===== config.mk =====
export PLATFORM = asap7
export DESIGN_NAME = dec_rr_arbiter
export DESIGN_NICKNAME = d
export VERILOG_FILES = /design/src/rtl/dec_rr_arbiter.sv
export SDC_FILE = /design/constraint.sdc
export NUM_CORES = 1
export LEC_CHECK = 0
export BUFFER_PORTS_ARGS = -buffer_cell BUFx2_ASAP7_75t_R
export CORE_ASPECT_RATIO = 0.9
export CORE_UTILIZATION = 57
export CORNER = BC
export DETAILED_ROUTE_END_ITERATION = 12
export GPL_TIMING_DRIVEN = 0
export HOLD_SLACK_MARGIN = 15.0
export PLACE_DENSITY = 0.81
export SKIP_LAST_GASP = 1
export SYNTH_ARGS = -nofsm -noshare
export SYNTH_HDL_FRONTEND = slang
export SYNTH_SLANG_ARGS = --single-unit

===== constraint.sdc =====
# times in ps, capacitances in fF
create_clock -name clk -period 250 [get_ports clk]
set_input_delay 25 -clock clk [delete_from_list [all_inputs] [get_ports clk]]
set_output_delay 25 -clock clk [all_outputs]
set_load 2 [all_outputs]

===== src/rtl/dec_rr_arbiter.sv =====
// ---------------------------------------------------------------------------
// dec_rr_arbiter
//
// Round-robin arbiter that shares a 2-to-4 decoder select among four
// requesters. One owner is registered at a time. Its index is driven on the
// decoder select lines {A,B}, and it is also presented as a one-hot grant.
// A hold counter bounds how long an owner may keep the grant while someone
// else is waiting, so no requester can be starved.
//
// Parameters:
//   HOLD_MAX : maximum consecutive cycles one owner keeps the grant while
//              another requester is pending (legal range 1..255)
//
// Ports:
//   clk    in   1  system clock, rising edge
//   rst_n  in   1  asynchronous active-low reset
//   req    in   4  level-sensitive request lines, req[i] = requester i
//   A      out  1  decoder select MSB, owner index = 2*A + B
//   B      out  1  decoder select LSB
//   gnt    out  4  one-hot grant, all zero when no grant is active
//   valid  out  1  a grant is active this cycle
//   hold   out  8  cycles the current owner has held the grant, minus one
// ---------------------------------------------------------------------------
module dec_rr_arbiter #(
    parameter int HOLD_MAX = 8
) (
    input  logic       clk,
    input  logic       rst_n,
    input  logic [3:0] req,
    output logic       A,
    output logic       B,
    output logic [3:0] gnt,
    output logic       valid,
    output logic [7:0] hold
);

    typedef enum logic {
        IDLE,
        GRANT
    } state_t;

    // Last value hold may reach. Reaching it with contention forces a handoff.
    localparam logic [7:0] HOLD_LAST = 8'(HOLD_MAX - 1);

    state_t     state;
    logic [1:0] ptr;
    logic [1:0] owner;
    logic [3:0] others;
    logic [2:0] idle_pick;
    logic [2:0] next_pick;

    // Round-robin search. Returns {found, index} for the first set bit of r,
    // scanning start, start+1, ... modulo 4. The loop runs from the far end
    // back toward start, so the nearest candidate is written last and wins.
    function automatic logic [2:0] rr_pick(input logic [3:0] r,
                                           input logic [1:0] start);
        logic [2:0] res;
        logic [1:0] idx;
        res = 3'b000;
        for (int k = 3; k >= 0; k--) begin
            idx = start + 2'(k);
            if (r[idx]) begin
                res = {1'b1, idx};
            end
        end
        return res;
    endfunction

    // The registered select lines hold the owner index. When the FSM is idle,
    // they keep the previous owner, and nothing below relies on them in IDLE.
    // The current owner is masked out of the others-search. An owner that
    // releases, or is preempted, is therefore considered only after everyone
    // else.
    always_comb begin
        owner     = {A, B};
        others    = req & ~(4'(1) << owner);
        idle_pick = rr_pick(req, ptr);
        next_pick = rr_pick(others, owner + 2'd1);
    end

    // Single-process FSM with every output registered. A grant in IDLE, a
    // handoff on release and a preemption all take effect on the same edge
    // that detects them. This gives one-edge latency and no bubble cycle
    // between owners.
    always_ff @(posedge clk or negedge rst_n) begin
        if (!rst_n) begin
            state <= IDLE;
            ptr   <= 2'd0;
            A     <= 1'b0;
            B     <= 1'b0;
            gnt   <= 4'b0000;
            valid <= 1'b0;
            hold  <= 8'd0;
        end else begin
            case (state)
                IDLE: begin
                    if (idle_pick[2]) begin
                        A     <= idle_pick[1];
                        B     <= idle_pick[0];
                        gnt   <= 4'(1) << idle_pick[1:0];
                        valid <= 1'b1;
                        hold  <= 8'd0;
                        state <= GRANT;
                    end
                end

                GRANT: begin
                    if (!req[owner]) begin
                        // The owner has released. The pointer moves past it
                        // whether or not anyone else is waiting.
                        ptr <= owner + 2'd1;
                        if (next_pick[2]) begin
                            A     <= next_pick[1];
                            B     <= next_pick[0];
                            gnt   <= 4'(1) << next_pick[1:0];
                            valid <= 1'b1;
                            hold  <= 8'd0;
                        end else begin
                            gnt   <= 4'b0000;
                            valid <= 1'b0;
                            hold  <= 8'd0;
                            state <= IDLE;
                        end
                    end else if (next_pick[2] && (hold == HOLD_LAST)) begin
                        // Tenure has expired under contention. The owner
                        // still requests, and it rejoins the rotation
                        // behind the others.
                        ptr   <= owner + 2'd1;
                        A     <= next_pick[1];
                        B     <= next_pick[0];
                        gnt   <= 4'(1) << next_pick[1:0];
                        valid <= 1'b1;
                        hold  <= 8'd0;
                    end else if (hold != HOLD_LAST) begin
                        hold <= hold + 8'd1;
                    end
                end

                default: begin
                    state <= IDLE;
                    gnt   <= 4'b0000;
                    valid <= 1'b0;
                end
            endcase
        end
    end

endmodule

===== asap7_excerpts/config.mk =====
# From asap7/config.mk (excerpt)
# The design's config.mk overrides what is set with ?=.
export DONT_USE_CELLS          = *x1p*_ASAP7* *xp*_ASAP7*
export DONT_USE_CELLS          += SDF* ICG*
export IO_PLACER_H             ?= M4
export IO_PLACER_V             ?= M5
export PLACE_DENSITY ?= 0.60
export MIN_ROUTING_LAYER       ?= M2
export MIN_CLK_ROUTING_LAYER   ?= M4
export MAX_ROUTING_LAYER       ?= M7

===== asap7_excerpts/tech.lef =====
# From asap7/lef/asap7_tech_1x_201209.lef (excerpt)
LAYER M2
  TYPE ROUTING ;
  DIRECTION HORIZONTAL ;
  WIDTH 0.018 ;
  PITCH 0.045 0.036 ;
END M2
LAYER M3
  TYPE ROUTING ;
  DIRECTION VERTICAL ;
  PITCH 0.036 ;
  WIDTH 0.018 ;
END M3
LAYER M4
  TYPE ROUTING ;
  DIRECTION HORIZONTAL ;
  PITCH 0.048 ;
  WIDTH 0.024 ;
END M4
LAYER M5
  TYPE ROUTING ;
  DIRECTION VERTICAL ;
  PITCH 0.048 ;
  WIDTH 0.024 ;
END M5
LAYER M6
  TYPE ROUTING ;
  DIRECTION HORIZONTAL ;
  PITCH 0.064 ;
  WIDTH 0.032 ;
END M6
LAYER M7
  TYPE ROUTING ;
  DIRECTION VERTICAL ;
  PITCH 0.064 ;
  WIDTH 0.032 ;
  TYPE ROUTING ;
  DIRECTION VERTICAL ;
END M7
# From asap7/lef/asap7sc7p5t_28_R_1x_220121a.lef (excerpt)
SITE asap7sc7p5t
  CLASS CORE ;
  SIZE 0.054 BY 0.270 ;
END asap7sc7p5t

===== asap7_excerpts/setRC.tcl =====
# From asap7/setRC.tcl (excerpt)
# Resistance in kohm and capacitance in fF, per um of wire. Final timing uses extracted values instead.
set_layer_rc -layer M2 -resistance 4.62311E-02 -capacitance 1.84542E-01
set_layer_rc -layer M3 -resistance 3.63251E-02 -capacitance 1.53955E-01
set_layer_rc -layer M4 -resistance 2.03083E-02 -capacitance 1.89434E-01
set_layer_rc -layer M5 -resistance 1.93005E-02 -capacitance 1.71593E-01
set_layer_rc -layer M6 -resistance 1.18619E-02 -capacitance 1.76146E-01
set_layer_rc -layer M7 -resistance 1.25311E-02 -capacitance 1.47030E-01
set_wire_rc -signal -resistance 3.23151E-02 -capacitance 1.73323E-01
set_wire_rc -clock -resistance 5.13971E-02 -capacitance 1.44549E-01

===== asap7_excerpts/cells.lib =====
/* Parts of the Liberty data used for synthesis and timing (excerpt, values as in the source).
   Cells: for some kinds of gate, the type with the most total area after synthesis (run 1). It also
   covers part of the worst setup path after synthesis (run 1). Delay tables are given for some arcs
   of that path. Where several tables fit an arc's edges, the slowest sets its delay; tables that
   set no delay on this path are left out. The other tables are samples, cut to their first index
   points. Units and nominal conditions, the same in each file, are given once. Everything else is
   left out. */
/* asap7/lib/NLDM/asap7sc7p5t_AO_RVT_FF_nldm_211120.lib.gz */
library (asap7sc7p5t_AO_RVT_FF_nldm_211120) {
  delay_model : table_lookup;
  capacitive_load_unit (1,ff);
  leakage_power_unit : "1pW";
  time_unit : "1ps";
  voltage_unit : "1V";
  input_threshold_pct_fall : 50;
  input_threshold_pct_rise : 50;
  nom_temperature : 0;
  nom_voltage : 0.77;
  output_threshold_pct_fall : 50;
  output_threshold_pct_rise : 50;
  slew_lower_threshold_pct_fall : 10;
  slew_lower_threshold_pct_rise : 10;
  slew_upper_threshold_pct_fall : 90;
  slew_upper_threshold_pct_rise : 90;
  operating_conditions (PVT_0P77V_0C) {
    process : 1;
    temperature : 0;
    voltage : 0.77;
  }
  cell (AO21x1_ASAP7_75t_R) {
    area : 0.08748;
    leakage_power () {
      value : 82.0151;
    }
    pin (Y) {
      direction : output;
      function : "(A1 * A2) + (B)";
    }
    pin (A1) {
      direction : input;
      capacitance : 0.620008;
    }
    pin (A2) {
      direction : input;
      capacitance : 0.634173;
    }
    pin (B) {
      direction : input;
      capacitance : 0.634463;
    }
  }
}
/* asap7/lib/NLDM/asap7sc7p5t_INVBUF_RVT_FF_nldm_220122.lib.gz */
library (asap7sc7p5t_INVBUF_RVT_FF_nldm_211120) {
  cell (INVx1_ASAP7_75t_R) {
    area : 0.04374;
    leakage_power () {
      value : 32.6162;
    }
    pin (Y) {
      direction : output;
      function : "!A";
    }
    pin (A) {
      direction : input;
      capacitance : 0.683716;
    }
  }
}
/* asap7/lib/NLDM/asap7sc7p5t_OA_RVT_FF_nldm_211120.lib.gz */
library (asap7sc7p5t_OA_RVT_FF_nldm_211120) {
  lu_table_template (delay_template_7x7_x1) {
    variable_1 : input_net_transition;
    variable_2 : total_output_net_capacitance;
  }
  cell (OA211x2_ASAP7_75t_R) {
    area : 0.11664;
    leakage_power () {
      value : 109.87;
    }
    pin (Y) {
      direction : output;
      function : "(A1 * B * C) + (A2 * B * C)";
      timing () {
        related_pin : "C";
        timing_sense : positive_unate;
        timing_type : combinational;
        when : "(A1 * !A2 * B)";
        cell_rise (delay_template_7x7_x1) {
          index_1 ("5, 10, 20, 40, 80, 160, 320");
          index_2 ("1.44, 2.88, 5.76, 11.52, 23.04, 46.08, 92.16");
          values ( \
            "20.1835, 23.0649, 27.8431, 36.1717, 51.6975, 82.0928, 142.643", \
            "20.9652, 23.8461, 28.6242, 36.9499, 52.4882, 82.8829, 143.434", \
            "22.3236, 25.1895, 29.9572, 38.2883, 53.8233, 84.2175, 144.767", \
            "24.4322, 27.3578, 32.189, 40.579, 56.1296, 86.5249, 147.072", \
            "27.3216, 30.3027, 35.2311, 43.6809, 59.3364, 89.784, 150.368", \
            "30.6664, 33.7956, 38.8973, 47.5049, 63.2031, 93.6622, 154.339", \
            "32.2496, 35.7184, 41.1162, 50.001, 65.8788, 96.4261, 157.123" \
          );
        }
      }
    }
    pin (A1) {
      direction : input;
      capacitance : 0.541166;
    }
    pin (A2) {
      direction : input;
      capacitance : 0.570419;
    }
    pin (B) {
      direction : input;
      capacitance : 0.437017;
    }
    pin (C) {
      direction : input;
      capacitance : 0.447261;
    }
  }
}
/* asap7/lib/NLDM/asap7sc7p5t_SIMPLE_RVT_FF_nldm_211120.lib.gz */
library (asap7sc7p5t_SIMPLE_RVT_FF_nldm_250407) {
  lu_table_template (delay_template_7x7) {
    variable_1 : input_net_transition;
    variable_2 : total_output_net_capacitance;
  }
  cell (OR3x1_ASAP7_75t_R) {
    area : 0.08748;
    pin (Y) {
      direction : output;
      function : "(A) + (B) + (C)";
      timing () {
        related_pin : "A";
        timing_sense : positive_unate;
        timing_type : combinational;
        cell_fall (delay_template_7x7) {
          index_1 ("5, 10, 20, 40, 80, 160, 320");
          index_2 ("0.72, 1.44, 2.88, 5.76, 11.52, 23.04, 46.08");
          values ( \
            "17.9991, 20.5635, 24.8166, 32.2026, 45.8747, 72.5993, 125.823", \
            "19.2306, 21.7854, 26.045, 33.4353, 47.1098, 73.841, 127.065", \
            "22.079, 24.6317, 28.8915, 36.2849, 49.9621, 76.7037, 129.928", \
            "26.5332, 29.1725, 33.542, 41.0852, 54.8386, 81.5859, 134.822", \
            "33.1559, 35.8486, 40.2492, 47.8224, 61.7935, 88.764, 142.04", \
            "43.2044, 46.103, 50.6897, 58.3465, 72.2511, 99.2284, 152.798", \
            "59.3552, 62.4705, 67.4788, 75.4555, 89.3861, 116.242, 169.615" \
          );
        }
      }
    }
    pin (A) {
      direction : input;
      capacitance : 0.653695;
    }
    pin (B) {
      direction : input;
      capacitance : 0.613187;
    }
    pin (C) {
      direction : input;
      capacitance : 0.646268;
    }
  }
}
/* asap7/lib/NLDM/asap7sc7p5t_SEQ_RVT_FF_nldm_220123.lib */
library (asap7sc7p5t_SEQ_RVT_FF_nldm_220123) {
  power_lut_template (passive_power_template_7x1) {
    variable_1 : input_transition_time;
  }
  cell (DFFASRHQNx1_ASAP7_75t_R) {
    area : 0.37908;
    leakage_power () {
      value : 190.671;
    }
    pin (QN) {
      direction : output;
      function : "IQN";
    }
    pin (CLK) {
      direction : input;
      capacitance : 0.503152;
      internal_power () {
        when : "(!D * !RESETN * !SETN * !QN)";
        rise_power (passive_power_template_7x1) {
          index_1 ("5, 10");
          values ( \
            "0.3345, 0.32966" \
          );
        }
      }
    }
    pin (D) {
      direction : input;
      capacitance : 0.623429;
    }
    pin (RESETN) {
      direction : input;
      capacitance : 0.802909;
    }
    pin (SETN) {
      direction : input;
      capacitance : 1.16446;
    }
    ff (IQN,IQNN) {
      clear : "!SETN";
      clocked_on : "CLK";
      next_state : "!D";
      preset : "!RESETN";
    }
  }
}

## The excerpt's cells in the synthesized netlist (run 1)

Instances and area:

| library cell | count | total area (µm²) |
|---|---|---|
| DFFASRHQNx1 | 18 | 6.823 |
| AO21x1 | 13 | 1.137 |
| INVx1 | 22 | 0.962 |
| OA211x2 | 7 | 0.816 |
| OR3x1 | 9 | 0.787 |
| types not in the excerpt (25) | 81 | 8.821 |
| all cells | 150 | 19.348 |

## Worst setup path after synthesis (run 1), arc by arc

No wires, ideal clock.

- Kind: register to register
- Launch clock arrival: 0.0 ps

Arc by arc:

| library cell | pins | edge in and out | input transition (ps) | fanout | load (fF) | arc delay (ps) |
|---|---|---|---|---|---|---|
| DFFASRHQNx1 | CLK->QN | rise->fall | 0.0 | 1 | 1.09 | 37.0 |
| BUFx4f | A->Y | fall->fall | 16.8 | 8 | 6.69 | 19.4 |
| OR3x1 | A->Y | fall->fall | 11.8 | 2 | 1.29 | 21.8 |
| OR3x1 | C->Y | fall->fall | 11.4 | 1 | 0.44 | 19.9 |
| OA211x2 | C->Y | fall->fall | 7.4 | 4 | 3.04 | 31.1 |
| AO21x1 | A1->Y | fall->fall | 15.3 | 1 | 1.33 | 19.1 |
| BUFx6f | A->Y | fall->fall | 10.2 | 8 | 6.84 | 15.6 |
| NAND2x2 | A->Y | fall->rise | 9.2 | 2 | 1.78 | 9.6 |
| BUFx6f | A->Y | rise->rise | 11.0 | 10 | 7.82 | 15.8 |
| OA211x2 | C->Y | rise->rise | 11.2 | 1 | 0.62 | 19.5 |

- Arrival time: 208.6 ps
- Data required time: 235.2 ps
- Setup slack: 26.7 ps

==> impl_metrics.ini, run 1 <==
[status]
outcome = finished, final reports clean

[floorplanning]
die_h_um = 7.53
dieArea_um2 = 61.3
fp.dieW_um = 8.14
start_util_pct = 58.7
ios = 21
coreArea_um2 = 33.0
row_count = 20

[synth]
netlist_top_cells_area = DFFASRHQNx1 35%, AO21x1 5.9%, INVx1 5.0%
synthArstFlopShare_pct = 100
yosysMostFrequentCell = INVx1
syn_inst = 150
syn_avg_cell_area_um2 = 0.129
synth-seq-cells = 18
yosys_warnings = 1
synth_area_um2 = 19.3
synth_seq_area_share_pct = 35.3
yosysTopAreaCell = DFFASRHQNx1
post-synth-top-area-fraction_pct = 35.3
synth_ff_type = DFFASRHQNx1
ys_types = 30
synth_common_cells = 22 x INVx1, 18 x DFFASRHQNx1, 13 x AO21x1

[route]
first_iter_violations = 35
route.detailed.drc = 0
first_pass_iters = 3
ant_nets = 0
finalWirelength_um = 326
wl_m3_um = 159
via_count = 1437
via_per_inst = 6.22
wl_per_cell_um = 1.41
dr_wl_m4_um = 29
wl_m2_um = 121

[worst_setup_path]
cp_slowest_cell = DFFASRHQNx1
arrival_ps = 258
cp_top_family = compound AO/OA/AOI/OAI gates
cp_max_fo = 10
start_kind = register
crit_path_cell_trace = BUFx4f, OR3x1, OR3x1, OA211x2, AO21x1, BUFx6f, NAND2x2, BUFx6f, OA211x2
path_class = reg -> reg
reg2reg_depth = 9
end_kind = register
required_ps = 272
rrSetupSlack_ps = 14
critPathMaxStageDelay_ps = 44
r2r_start = A
worst-path-buf-inv = 3
startpoint = A
cp_num_cells = 9

[clocking]
cts_tree = built
cts_root_buf = BUFx2
clock_latency_ps = 34
cts_sinks = 18
cts_buffer_depth = 2
cts.clk_slew.worst_paths_ps = 24
cts_made_buffers = 3
cts_max_level = 1

[global_routing]
grt_pass1_wl_um = 572
grt_usage_pct = 7.04
grt_pass1_vias = 1341
grt.overflow.total = 0
m2_usage_pct = 15.1
m4_usage_pct = 2.35
busiest_layer = M2
grt_max_degree = 19
grtUsagem3_pct = 14.3

[power_and_ir_drop]
p_clk_share_pct = 9.9
internal_power_mw = 0.410
seq_power_share_pct = 25.8
switchingPower_mw = 0.282
leakagePower_nw = 11.9
p_sw_share_pct = 40.7
p_comb_share_pct = 64.3
p_per_area_mw_per_mm2 = 29900
peakVddDrop_uv = 7350

[sta]
fin_setup_tns_ps = 0
setup_violations = 0
tightest_slew_ps = 61.4
min_period_ps = 236
fmax_mhz = 4240
finalMaxSlewViolations = 0
relSlewSlack_pct = 80.8
hold_ws_ps = 16.9
report.final.hold_viol_count = 0
rsz0062_at_grt = false
period_share_pct = 94.4
fin_skew_ps = 3.34

[run]
max-cap-violations = 0

[layout]
area_growth_syn_to_layout_pct = 19.4
final_cells = 231
fin_util_pct = 70.1
antenna_cells = 0
drive_gt1_share_pct = 39.3
nets = 198

[place]
dp_hpwl_um = 260
io_buffers = 18
place.gp.congestion = 0.478
placed_cells = 225

[hold_path]
min_path_type = in -> async
[power by group through the flow]
stage,sequential (mW),combinational (mW),clock [mW]
floorplan,0.178,0.379,0
global placement,0.181,0.440,0
detailed placement,0.182,0.445,0
CTS,0.178,0.447,0.0692
global route,0.181,0.466,0.0722
finish,0.178,0.444,0.0687
[worst register-to-register path, stage delays in order, from the launching register on]
cell and delay (ps):
DFFASRHQNx1 44, BUFx4f 20, OR3x1 24, OR3x1 21
OA211x2 32, AO21x1 20, BUFx6f 16, NAND2x2 12
BUFx6f 16, OA211x2 21
[state kept, by name, summed over array words and instances, names as in the netlist]
name,flops
hold,8
gnt,4
ptr,2
A,1
B,1
state,1
valid,1
[kinds of logic after synthesis]
logic type	share of synthesized area, %
AND/OR/NAND/NOR	26.1
AO/OA/AOI/OAI	26.5
buffers and inverters	10.2
flip-flops	35.3
XOR/XNOR	1.66
other	0.226
[area by class of cell]
| type | count | area [um^2] |
|---|---|---|
| fillers | 197 | 9.84 |
| multi-input cells | 99 | 10.5 |
| clock buffers | 4 | 0.394 |
| inverters | 23 | 1.02 |
| flip-flops and latches | 18 | 6.82 |
| repair buffers | 20 | 1.46 |
| plain buffers | 9 | 0.962 |
| tie cells | 18 | 0.787 |
| well taps | 40 | 1.17 |
[through the flow]
stage               power (mW)  worst slack, ps  instance area [um^2]
floorplan                0.557             26.7                  20.1
global placement         0.621             18.6                  22.6
detailed placement       0.627             18.5                  22.6
CTS                      0.695             15.1                  23.1
global route             0.719             7.29                  23.1
finish                   0.691             13.9                  23.1
[what timing repair did]
| action | in CTS | in global routing |
|---|---|---|
| hold buffers | 2 | 0 |
| setup buffers | 0 | 0 |
| gates resized for setup | 0 | 0 |
| hold endpoints to repair | 18 | 0 |
[worst paths after layout]
check | to
min reg2reg | valid
min | gnt[1]
min in group clk | state
max | hold[2]
max reg2reg | hold[2]
max in group asynchronous | hold[7]
[cells in the final DEF (no fill, tap or decap), drive strengths merged, types with 2 or more instances in the layout]
| master | synthesis | final |
|---|---|---|
| AO21 | 13 | 13 |
| OA21 | 8 | 8 |
| BUF | 9 | 33 |
| OAI21 | 3 | 3 |
| AND3 | 5 | 5 |
| AO211 | 2 | 2 |
| XNOR2 | 2 | 2 |
| AO32 | 3 | 3 |
| OR3 | 9 | 9 |
| OR4 | 2 | 2 |
| TIEHI | 1 | 18 |
| AOI21 | 6 | 6 |
| AND2 | 9 | 9 |
| INV | 23 | 23 |
| OA211 | 7 | 7 |
| AND4 | 2 | 2 |
| NOR2 | 6 | 6 |
| NAND2 | 10 | 10 |
| DFFASRHQN | 18 | 18 |
| OR2 | 8 | 8 |
[layer usage]
layer,vias up,share of wire [%]
M7,-,0
M6,0,0
M5,0,4.9
M4,17,8.9
M3,80,49
M2,770,37
M1,570,-
Note: power is estimated with default switching activity, not from simulation.
==> run 2, diff against run 1 <==
--- a/config.mk
+++ b/config.mk
@@ -9,4 +9,5 @@
 export CORE_ASPECT_RATIO = 0.9
-export CORE_UTILIZATION = 57
+export CORE_UTILIZATION = 59
 export CORNER = BC
+export CTS_BUF_LIST = BUFx2_ASAP7_75t_R BUFx4_ASAP7_75t_R BUFx8_ASAP7_75t_R
 export DETAILED_ROUTE_END_ITERATION = 12
@@ -14,3 +15,3 @@
 export HOLD_SLACK_MARGIN = 15.0
-export PLACE_DENSITY = 0.81
+export PLACE_DENSITY = 0.83
 export SKIP_LAST_GASP = 1
--- a/constraint.sdc
+++ b/constraint.sdc
@@ -4,2 +4,2 @@
 set_output_delay 25 -clock clk [all_outputs]
-set_load 2 [all_outputs]
+set_load 5 [all_outputs]
==> run 2 against run 1 <==
Critical path depth did not move. Worst setup slack got worse by 3.0 ps. Routed wire length rose by 12%. Combinational power rose by 8.8%. Critical path type unchanged. Largest power group unchanged. Highest routed layer unchanged.
==> impl_metrics.ini, run 2 (same netlist as run 1, synthesis figures left out) <==
[sta]
tightest_slew_ps = 60.5
fin_skew_ps = 3.60
rsz0062_at_grt = false
report.final.hold_viol_count = 0
finalMaxSlewViolations = 0
setup_violations = 0
period_share_pct = 95.6
min_period_ps = 239
fin_setup_tns_ps = 0
fmax_mhz = 4180
setup_slack_ps = 10.9
relSlewSlack_pct = 81.1

[worst_setup_path]
cp_slowest_cell = DFFASRHQNx1
end_kind = register
critPathMaxStageDelay_ps = 44
path_class = reg -> reg
cp_max_fo = 10
crit_path_cell_trace = BUFx4f, OR3x1, OR3x1, OA211x2, AO21x1, BUFx6f, NAND2x2, BUFx6f, OA211x2
required_ps = 272
arrival_ps = 262
start_kind = register

[place]
io_buffers = 18
post-place-ws_ps = 16.6
place.gp.congestion = 0.495
dp_hpwl_um = 282
placed_cells = 223

[route]
dr_wl_m4_um = 30
first_iter_violations = 43
finalWirelength_um = 365
ant_nets = 0
first_pass_iters = 2
wl_m3_um = 185
via_count = 1500
via_per_inst = 6.55
wl_per_cell_um = 1.59
route.detailed.drc = 0
wl_m2_um = 135

[global_routing]
grt_usage_pct = 7.82
grt_pass1_vias = 1368
grt_pass1_wl_um = 622
grt_max_degree = 19
grt.overflow.total = 0

[clocking]
cts_root_buf = BUFx2
cts-resized-gates = 0
cts_tree = built
clock_latency_ps = 34
cts_setup_buffers = 0
cts_sinks = 18
cts_made_buffers = 3
cts.clk_slew.worst_paths_ps = 25
cts_buffer_depth = 2
cts_max_level = 1
holdBufCountCts = 2

[power_and_ir_drop]
total_power_mw = 0.732
p_clk_share_pct = 9.4
p_per_area_mw_per_mm2 = 31700
leakagePower_nw = 11.9
peakVddDrop_uv = 7840
switchingPower_mw = 0.321
internal_power_mw = 0.411
p_sw_share_pct = 43.9
seq_power_share_pct = 24.5
p_comb_share_pct = 66.0

[floorplanning]
die_h_um = 7.43
coreArea_um2 = 30.7
row_count = 19
fp.dieW_um = 8.04
dieArea_um2 = 59.7
start_util_pct = 62.9
ios = 21

[layout]
antenna_cells = 0
area_growth_syn_to_layout_pct = 19.1
largest_reg_flops = 8
largestRegisters = hold x8, gnt x4, ptr x2
final_cell_mix = 25 x BUFx2, 22 x INVx1, 18 x DFFASRHQNx1, 18 x TIEHIx1, 13 x AO21x1
largest-register = hold
nets = 198
final_common_cell = BUFx2
drive_gt1_share_pct = 39.3
final_cells = 229

[status]
outcome = finished, final reports clean

[hold_path]
min_path_type = in -> async

[run]
max-cap-violations = 0
## run 2: power groups by stage
stage	logic, mW	registers, mW	clock network [mW]
finish	0.483	0.180	0.0692
CTS	0.483	0.179	0.0694
global route	0.502	0.182	0.0720
detailed placement	0.481	0.182	0
global placement	0.474	0.181	0
floorplan	0.413	0.178	0
## run 2: final timing paths
path / slack (ps) / start / endpoint / cells after the start
setup / recovery: 11 / A / hold[2] / 9
hold / removal: 17 / rst_n / hold[4] / 3
hold reg to reg: 39 / valid / valid / 1
max in group asynchronous: 216 / rst_n / A / 3
min in group clk: 28 / req[1] / state / 3
setup reg to reg: 11 / A / hold[2] / 9
## run 2: critical path: cells and delay by family, from the launching register on
family	cells	cell delay, ps
buffers and inverters	3	51
AO/OA/AOI/OAI	3	73
AND/OR/NAND/NOR	3	56
flip-flops	1	44
## run 2: layer usage
layer	share of wire, %	track usage (%)
M5	3.6	2.64
M2	37	18.2
M4	8.2	1.83
M7	0	0
M6	0	0
M3	51	15.6
## run 2: final cells by class
class	instances	area (um^2)
tie cells	18	0.787
clock buffers	4	0.394
flip-flops and latches	18	6.82
fillers	191	7.70
multi-input cells	99	10.5
inverters	23	1.02
plain buffers	9	0.962
well taps	38	1.11
repair buffers	20	1.46
## run 2: per-stage QoR
step	cell area, um^2	utilization, %	hold slack (ps)
global route	23.1	75.0	18.4
global placement	22.5	73.2	32.8
CTS	23.1	75.0	18.3
floorplan	20.1	-	8.10
detailed placement	22.5	73.2	33.3
finish	23.1	75.0	16.6
==> run 3, diff against run 2 <==
CORE_UTILIZATION = 55   (was 59)
PLACE_DENSITY = 0.78   (was 0.83)
==> run 3 against run 2 <==
Clock skew down 0.83 ps. Critical path depth unchanged. Sequential share of layout area is 0.17 points lower. Largest power group unchanged. Routed wire length decreased by 7.9%. Maximum frequency increased by 1.4%. Non-clock buffer count up 1. Sequential cell count stayed put. Power fell by 0.82%. Sequential power about the same. Combinational power shrank 0.8%.
==> impl_metrics.ini, run 3 (same netlist as run 1, synthesis figures left out) <==
[layout]
largestRegisters = hold x8, gnt x4, ptr x2
fin_area_um2 = 23.2
final_cell_mix = 26 x BUFx2, 22 x INVx1, 18 x DFFASRHQNx1, 18 x TIEHIx1, 13 x AO21x1
final_common_cell = BUFx2
fin_util_pct = 69.1
area_growth_syn_to_layout_pct = 19.8
final_cells = 232
largest-register = hold
drive_gt1_share_pct = 39.6
nets = 199
antenna_cells = 0
largest_reg_flops = 8

[clocking]
cts-resized-gates = 0
cts.clk_slew.worst_paths_ps = 24
cts_sinks = 18
cts_root_buf = BUFx2
holdBufCountCts = 2
cts_max_level = 1
clock_latency_ps = 34
cts_made_buffers = 3
cts_setup_buffers = 0
cts_tree = built
cts_buffer_depth = 2

[run]
max-cap-violations = 0

[route]
wl_m2_um = 129
via_per_inst = 6.26
first_iter_violations = 23
ant_nets = 0
finalWirelength_um = 336
wl_per_cell_um = 1.45
wl_m3_um = 162
route.detailed.drc = 0
dr_wl_m4_um = 28
via_count = 1452
first_pass_iters = 4

[global_routing]
grt_pass1_wl_um = 578
grt_pass1_vias = 1338
grt_usage_pct = 7.26
grt_max_degree = 19
grt.overflow.total = 0

[power_and_ir_drop]
seq_power_share_pct = 24.5
internal_power_mw = 0.411
p_per_area_mw_per_mm2 = 31300
p_comb_share_pct = 66.0
switchingPower_mw = 0.315
p_sw_share_pct = 43.4
peakVddDrop_uv = 7690
total_power_mw = 0.726
p_clk_share_pct = 9.5
leakagePower_nw = 11.9

[worst_setup_path]
cp_max_fo = 10
rrSetupSlack_ps = 14
arrival_ps = 257
reg2reg_depth = 9
end_kind = register
r2r_start = A
required_ps = 271
start_kind = register
r2r_end = gnt[3]
path_class = reg -> reg

[place]
place.gp.congestion = 0.477
post-place-ws_ps = 18.6
placed_cells = 225
io_buffers = 18
dp_hpwl_um = 266
placed_cell_area_um2 = 22.6

[hold_path]
min_path_type = in -> async

[status]
outcome = finished, final reports clean

[sta]
rsz0062_at_grt = false
finalMaxSlewViolations = 0
hold_ws_ps = 27.5
fin_setup_tns_ps = 0
relSlewSlack_pct = 81.4
setup_slack_ps = 14.2
fin_skew_ps = 2.77
setup_violations = 0
report.final.hold_viol_count = 0
min_period_ps = 236
fmax_mhz = 4240
tightest_slew_ps = 59.4
period_share_pct = 94.3

[floorplanning]
coreArea_um2 = 33.5
row_count = 20
start_util_pct = 57.7
die_h_um = 7.63
dieArea_um2 = 62.9
ios = 21
fp.dieW_um = 8.25
## run 3: cell types whose count changed in the layout (fill, tap and decap cells not counted)
cell   previous run  this run
BUFx2            25        26
## run 3: area by class of cell
cell class,count,area (um^2)
Fill cell,190,10.4
Inverter,23,1.02
Tap cell,40,1.17
Sequential cell,18,6.82
Multi-Input combinational cell,99,10.5
Clock buffer,4,0.394
Buffer,9,0.962
Timing Repair Buffer,21,1.53
Tie cell,18,0.787
## run 3: worst max-delay path by stage
stage | from | endpoint | slack [ps] | cells past startpoint
3_3_place_gp | A | hold[2] | 20 | 9
2_1_floorplan | A | hold[2] | 27 | 9
6_report | A | gnt[3] | 14 | 9
5_1_grt | A | gnt[2] | 7 | 9
4_1_cts | A | gnt[2] | 17 | 9
3_5_place_dp | A | hold[2] | 19 | 9
## run 3: metal layers
metal  part of all wire, %  global-route usage (%)  up-vias
M4                     8.3                    2.58       15
M5                     4.5                    3.49        0
M3                      48                    14.1       70
M2                      38                    15.6      795
M1                       -                       -      572
M7                       0                       0        -
M6                       0                       0        0
## run 3: power groups by stage
stage	Combinational (mW)	Clock, mW	Sequential, mW
after CTS	0.481	0.0707	0.178
final	0.479	0.0691	0.178
after floorplan	0.413	0	0.178
after detailed placement	0.480	0	0.181
after global routing	0.499	0.0754	0.180
after global placement	0.474	0	0.180
## run 3: critical path, cell delays in order (launching register included)
cell	delay [ps]
DFFASRHQNx1	44
BUFx4f	19
OR3x1	23
OR3x1	21
OA211x2	32
AO21x1	20
BUFx6f	16
NAND2x2	10
BUFx6f	16
OA21x2	17
